$ cat src/rtl/lc3b_types.sv
// ----------------------------------------------------------------------------
// lc3b_types
//   Shared LC-3b type definitions used by the memory arbiter and its helpers.
//   Contents:
//     lc3b_word            16-bit machine word / address
//     lc3b_mem_wmask       2-bit byte-enable mask for the memory port
//     lc3b_arb_state       arbiter FSM state {IDLE, I_BUSY, D_BUSY}
//     LC3B_MEM_WMASK_FULL  full-word byte enable (both bytes)
// ----------------------------------------------------------------------------
package lc3b_types;

   typedef logic [15:0] lc3b_word;
   typedef logic [1:0]  lc3b_mem_wmask;

   typedef enum logic [1:0] {
      IDLE   = 2'd0,
      I_BUSY = 2'd1,
      D_BUSY = 2'd2
   } lc3b_arb_state;

   localparam lc3b_mem_wmask LC3B_MEM_WMASK_FULL = 2'b11;

endpackage

$ cat src/rtl/lc3b_sat_counter.sv
// ----------------------------------------------------------------------------
// lc3b_sat_counter
//   Up-counter that stops at MAX_VAL instead of wrapping.
//   Parameters:
//     WIDTH    counter width in bits
//     MAX_VAL  saturation value (must fit in WIDTH bits)
//   Ports:
//     clk    in   clock
//     clr_n  in   synchronous active-low clear (takes priority over inc)
//     inc    in   increment enable
//     count  out  current count
// ----------------------------------------------------------------------------
module lc3b_sat_counter #(
   parameter int unsigned WIDTH   = 4,
   parameter int unsigned MAX_VAL = 15
) (
   input  logic             clk,
   input  logic             clr_n,
   input  logic             inc,
   output logic [WIDTH-1:0] count
);

   localparam logic [WIDTH-1:0] MAX_W = WIDTH'(MAX_VAL);

   logic [WIDTH-1:0] count_reg;

   always_ff @(posedge clk) begin
      if (!clr_n) begin
         count_reg <= '0;
      end else if (inc && (count_reg != MAX_W)) begin
         count_reg <= count_reg + 1'b1;
      end
   end

   assign count = count_reg;

endmodule

$ cat src/rtl/lc3b_mem_arbiter.sv
// ----------------------------------------------------------------------------
// lc3b_mem_arbiter
//   Shares one LC-3b memory port between the instruction-fetch side (I, read
//   only) and the load/store side (D, read or write). One transaction is in
//   flight at a time. D has fixed priority over I, but after STARVE_LIMIT
//   consecutive D grants with I waiting, I is granted next.
//
//   Parameters:
//     STARVE_LIMIT  max consecutive D grants while I pends (1..15)
//
//   Ports:
//     clk, rst_n                  clock, synchronous active-low reset
//     i_read, i_address           I-side request (level, held until i_resp)
//     i_rdata, i_resp             I-side read data / one-cycle completion
//     d_read, d_write             D-side request (level, held until d_resp)
//     d_byte_enable, d_address,
//     d_wdata                     D-side request payload
//     d_rdata, d_resp             D-side read data / one-cycle completion
//     mem_read, mem_write,
//     mem_byte_enable,
//     mem_address, mem_wdata      registered memory request
//     mem_rdata, mem_resp         memory read data / completion
//
//   Optional build macro LC3B_ARB_PERF_CNT_EN adds saturating 16-bit
//   performance counters i_grant_cnt, d_grant_cnt and stall_cnt.
// ----------------------------------------------------------------------------
module lc3b_mem_arbiter
   import lc3b_types::*;
#(
   parameter int unsigned STARVE_LIMIT = 4
) (
   input  logic        clk,
   input  logic        rst_n,

   input  logic        i_read,
   input  logic [15:0] i_address,
   output logic [15:0] i_rdata,
   output logic        i_resp,

   input  logic        d_read,
   input  logic        d_write,
   input  logic [1:0]  d_byte_enable,
   input  logic [15:0] d_address,
   input  logic [15:0] d_wdata,
   output logic [15:0] d_rdata,
   output logic        d_resp,

   output logic        mem_read,
   output logic        mem_write,
   output logic [1:0]  mem_byte_enable,
   output logic [15:0] mem_address,
   output logic [15:0] mem_wdata,
   input  logic [15:0] mem_rdata,
   input  logic        mem_resp
`ifdef LC3B_ARB_PERF_CNT_EN
   ,
   output logic [15:0] i_grant_cnt,
   output logic [15:0] d_grant_cnt,
   output logic [15:0] stall_cnt
`endif
);

   localparam logic [3:0] STARVE_LIMIT_W = 4'(STARVE_LIMIT);

   lc3b_arb_state state_reg, state_next;

   logic          mem_read_reg,  mem_read_next;
   logic          mem_write_reg, mem_write_next;
   lc3b_mem_wmask mem_be_reg,    mem_be_next;
   lc3b_word      mem_addr_reg,  mem_addr_next;
   lc3b_word      mem_wdata_reg, mem_wdata_next;

   logic       d_req;
   logic       d_grant;
   logic       i_grant;
   logic [3:0] starve_cnt;

   // Arbitration only happens in IDLE; BUSY states ignore the requesters.
   always_comb begin
      d_req   = d_read | d_write;
      d_grant = 1'b0;
      i_grant = 1'b0;
      if (state_reg == IDLE) begin
         if (d_req && (!i_read || (starve_cnt < STARVE_LIMIT_W))) begin
            d_grant = 1'b1;
         end else if (i_read) begin
            i_grant = 1'b1;
         end
      end
   end

   always_comb begin
      state_next     = state_reg;
      mem_read_next  = mem_read_reg;
      mem_write_next = mem_write_reg;
      mem_be_next    = mem_be_reg;
      mem_addr_next  = mem_addr_reg;
      mem_wdata_next = mem_wdata_reg;

      unique case (state_reg)
         IDLE: begin
            if (d_grant) begin
               state_next    = D_BUSY;
               mem_addr_next = d_address;
               // A simultaneous read+write request is treated as a write.
               if (d_write) begin
                  mem_read_next  = 1'b0;
                  mem_write_next = 1'b1;
                  mem_be_next    = d_byte_enable;
                  mem_wdata_next = d_wdata;
               end else begin
                  mem_read_next  = 1'b1;
                  mem_write_next = 1'b0;
                  mem_be_next    = LC3B_MEM_WMASK_FULL;
                  mem_wdata_next = d_wdata;
               end
            end else if (i_grant) begin
               state_next     = I_BUSY;
               mem_read_next  = 1'b1;
               mem_write_next = 1'b0;
               mem_be_next    = LC3B_MEM_WMASK_FULL;
               mem_addr_next  = i_address;
               mem_wdata_next = '0;
            end
         end
         I_BUSY, D_BUSY: begin
            // Returning to IDLE (rather than re-arbitrating here) guarantees
            // at least one idle cycle between transactions.
            if (mem_resp) begin
               state_next     = IDLE;
               mem_read_next  = 1'b0;
               mem_write_next = 1'b0;
            end
         end
         default: begin
            state_next     = IDLE;
            mem_read_next  = 1'b0;
            mem_write_next = 1'b0;
         end
      endcase
   end

   always_ff @(posedge clk) begin
      if (!rst_n) begin
         state_reg     <= IDLE;
         mem_read_reg  <= 1'b0;
         mem_write_reg <= 1'b0;
         mem_be_reg    <= 2'b00;
         mem_addr_reg  <= '0;
         mem_wdata_reg <= '0;
      end else begin
         state_reg     <= state_next;
         mem_read_reg  <= mem_read_next;
         mem_write_reg <= mem_write_next;
         mem_be_reg    <= mem_be_next;
         mem_addr_reg  <= mem_addr_next;
         mem_wdata_reg <= mem_wdata_next;
      end
   end

   assign mem_read        = mem_read_reg;
   assign mem_write       = mem_write_reg;
   assign mem_byte_enable = mem_be_reg;
   assign mem_address     = mem_addr_reg;
   assign mem_wdata       = mem_wdata_reg;

   assign i_rdata = mem_rdata;
   assign d_rdata = mem_rdata;
   assign i_resp  = mem_resp & (state_reg == I_BUSY);
   assign d_resp  = mem_resp & (state_reg == D_BUSY);

   // Starvation counter: counts D grants that bypassed a waiting I request;
   // any I grant resets it.
   lc3b_sat_counter #(
      .WIDTH   (4),
      .MAX_VAL (STARVE_LIMIT)
   ) u_starve_cnt (
      .clk   (clk),
      .clr_n (rst_n & ~i_grant),
      .inc   (d_grant & i_read),
      .count (starve_cnt)
   );

`ifdef LC3B_ARB_PERF_CNT_EN
   logic stall_now;

   // A side is stalled whenever it is requesting and does not own the port.
   assign stall_now = (i_read & (state_reg != I_BUSY)) |
                      (d_req  & (state_reg != D_BUSY));

   lc3b_sat_counter #(.WIDTH(16), .MAX_VAL(16'hFFFF)) u_i_grant_cnt (
      .clk(clk), .clr_n(rst_n), .inc(i_grant), .count(i_grant_cnt)
   );

   lc3b_sat_counter #(.WIDTH(16), .MAX_VAL(16'hFFFF)) u_d_grant_cnt (
      .clk(clk), .clr_n(rst_n), .inc(d_grant), .count(d_grant_cnt)
   );

   lc3b_sat_counter #(.WIDTH(16), .MAX_VAL(16'hFFFF)) u_stall_cnt (
      .clk(clk), .clr_n(rst_n), .inc(stall_now), .count(stall_cnt)
   );
`endif

endmodule

$ cat config.mk
export PLATFORM = asap7
export DESIGN_NAME = lc3b_mem_arbiter
export DESIGN_NICKNAME = d
export VERILOG_FILES = /design/src/rtl/lc3b_types.sv /design/src/rtl/lc3b_sat_counter.sv /design/src/rtl/lc3b_mem_arbiter.sv
export SDC_FILE = /design/constraint.sdc
export NUM_CORES = 1
export LEC_CHECK = 0
export BUFFER_PORTS_ARGS = -buffer_cell BUFx2_ASAP7_75t_R
export CAP_MARGIN = 20
export CORE_UTILIZATION = 49
export CORNER = BC
export CTS_CLUSTER_DIAMETER = 50
export DETAILED_ROUTE_END_ITERATION = 7
export PLACE_DENSITY = 0.86
export SETUP_SLACK_MARGIN = 50.0
export SYNTH_ARGS = -nofsm -noshare
export SYNTH_HDL_FRONTEND = slang
export SYNTH_SLANG_ARGS = --single-unit
$ cat constraint.sdc
# times in ps, capacitances in fF
create_clock -name clk -period 290 [get_ports clk]
set_input_delay 58 -clock clk [delete_from_list [all_inputs] [get_ports clk]]
set_output_delay 58 -clock clk [all_outputs]
set_load 1 [all_outputs]
==> summary.md <==
| Metric | Value |
|---|---|
| Status | complete, no violations |
| GRT Total Usage | 7.97% |
| First-pass detailed-route iteration total | 4 |
| Core area | 62.6 µm² |
| Sink Count | 42 |
| Row count | 29 |
| Final hold vios | 0 |
| Multi-input gate area | 13.5 µm² |
| Area share of the largest cell type after synthesis | 38.5% |
| Hold WS | 31.1 ps |
| # hold bufs at CTS | 0 |
| Synth warn | 1 |
| Seq cells post-synth | 42 |
| # resized after CTS | 0 |
| Die width | 10.1 µm |
| Minimum clock period | 207 ps |
| Largest net degree at the start of global routing | 44 |
| Fin Clk Skew | 3.08 ps |
| Worst hold path type | input port to flip-flop |
| Inserted Diodes | 0 |
| Critical Path Source Type | flip-flop |
| Top Ports | 142 |
| CP required | 232 ps |
| Comb pwr share | 30.3% |
| Final GP Congestion | 0.561 |
| Routed WL | 643 µm |
| Arr. time, crit path | 149 ps |
| Final #Nets | 394 |
| Final setup violating endpoints | 0 |
| CTS buffer count | 5 |
| Sw frac | 27.9% |
| Max Clock Freq | 4830 MHz |
| Via count | 2432 |
| Pint | 401 µW |
| Setup CP Type | flip-flop to output port |
| First DRT Iteration DRCs | 60 |
| Syn Nets | 341 |
| Relative slew slack | 65.2% |
| Wire per inst | 1.69 µm |
| Clock power share | 23.4% |
| VDD IR-drop max | 0.00314 V |
| Tightest Pin Transition | 111 ps |
| Vias per cell | 6.38 |
| Die area | 101 µm² |
| Drt drc | 0 |
| Port Buffer Count | 93 |
| Clock Path Buffers | 2 |
| Post-CTS setup buffer count | 0 |
| Sequential Area | 12.2 µm² |
| Design area | 37.1 µm² |
| Vias in the first global route | 2358 |
| Synth Area per Inst | 0.118 µm² |
| Yosys top cell by area | DFFHQNx1 |
| Post-DP HPWL | 481 µm |
| Congestion Overflow GR | 0 |
| Cell area after synthesis | 31.8 µm² |
| Starting Density | 50.8% |
| Most frequent cells in the layout | BUFx2 (99), DFFHQNx1 (42), INVx1 (41) |
| Placed inst area | 36.3 µm² |
| CTS Root Cell | BUFx2 |
| Skew-Pair Late Insertion Delay | 39 ps |
| Fin crit share | 71.4% |
| Fillers | 361 |
| Post-route ant nets | 0 |
| Leakage Power | 0.0228 µW |
| Area Growth Syn to Fin | 16.7% |
| Largest fanout on the critical path | 7 |
| Share of layout cells above drive strength 1 | 51.1% |
| Final Core Density | 59.3% |
| Synthesized instance count | 269 |
| Yosys cell types | 27 |
| CTS tree | done |
| Synth area leaders | DFFHQNx1 (39%), BUFx2 (8.7%), OR3x1 (8.5%) |
| Sequential element share of the synthesized area | 38.5% |
| H-tree depth | 2 |
| Sequential share of power | 46.3% |
| Final max-slew violation count | 0 |
| Leading cell type in the layout, fill and taps excluded | BUFx2 |
| Sum Neg Setup Slack | 0 ps |
| First-pass GRT wire length | 1.05 mm |
| RSZ-0062 raised after global routing | no |
| Net Sw Power | 155 µW |
| Cell area power density | 15000 nW/µm² |
| Die Height | 10.1 µm |
| Max Cap Viol | 0 |
| Clock transition at the registers of the reported paths | 28 ps |
| Crit. End Element | output port |
per-layer routing:
metal | routed length, µm | global-route usage [%] | part of all wire, % | vias up
M7 | 0 | 0 | 0 | -
M6 | 1 | 0.327 | 0.16 | 0
M5 | 36 | 3.19 | 5.6 | 12
M4 | 109 | 5.35 | 17 | 80
M3 | 264 | 13.9 | 41 | 185
M2 | 232 | 16.8 | 36 | 1187
M1 | - | - | - | 968
power groups by stage:
stage               registers (µW)  clock network [µW]  logic, µW
detailed placement             266                   0        169
finish                         257                 130        169
floorplan                      264                   0        144
CTS                            258                 131        170
global route                   259                 137        177
global placement               266                   0        168
Yosys cell counts, drive strengths merged:
library cell and number:
AOI21 1, OA22 1, OAI21 3, OA21 24, NAND2 2, DFFHQN 42, BUF 49, AND3 23
OA211 1, OR3 35, INV 41, MAJ 1, AO21 1, NOR2 6, AND2 21, AO32 18
final cells by class:
type / instances / area share, %
clock buffer: 8 / 2.12
timing repair buffer: 95 / 19.1
sequential: 42 / 33.0
tap: 58 / 4.56
multi-input combinational: 137 / 36.4
inverter: 41 / 4.83
worst paths after layout:
path                                            start                    end  slack, ps  cells past startpoint
worst max register to register           state_reg[1]          mem_wdata[14]         87                      5
worst min register to register  u_starve_cnt.count[3]  u_starve_cnt.count[3]         37                      1
worst max-delay path                     state_reg[1]                 d_resp         83                      3
worst min-delay path                 d_byte_enable[1]     mem_byte_enable[1]         31                      2
worst max-delay path, cell delays in order, from the launching register on:
cell      delay, ps
DFFHQNx1         56
INVx1            21
AND3x1           19
BUFx2            13
through the flow:
stage	total power, µW	worst slack [ps]	instances
3_5_place_dp	435	64.5	373
3_3_place_gp	434	66.9	373
4_1_cts	558	81.7	381
2_1_floorplan	408	109	269
5_1_grt	573	74.8	381
6_report	556	82.9	381
cells by family (layout without fill, tap and decap cells):
group	count (synthesis)	count (layout)	share of synthesized area [%]
adders and majority gates	1	1	0.413
DFF	42	42	38.5
buffers and inverters	90	144	19.0
AOI/OAI and AO/OA	49	49	16.9
and+or+nand+nor	87	87	25.1
(Power assumes the default switching activity.)
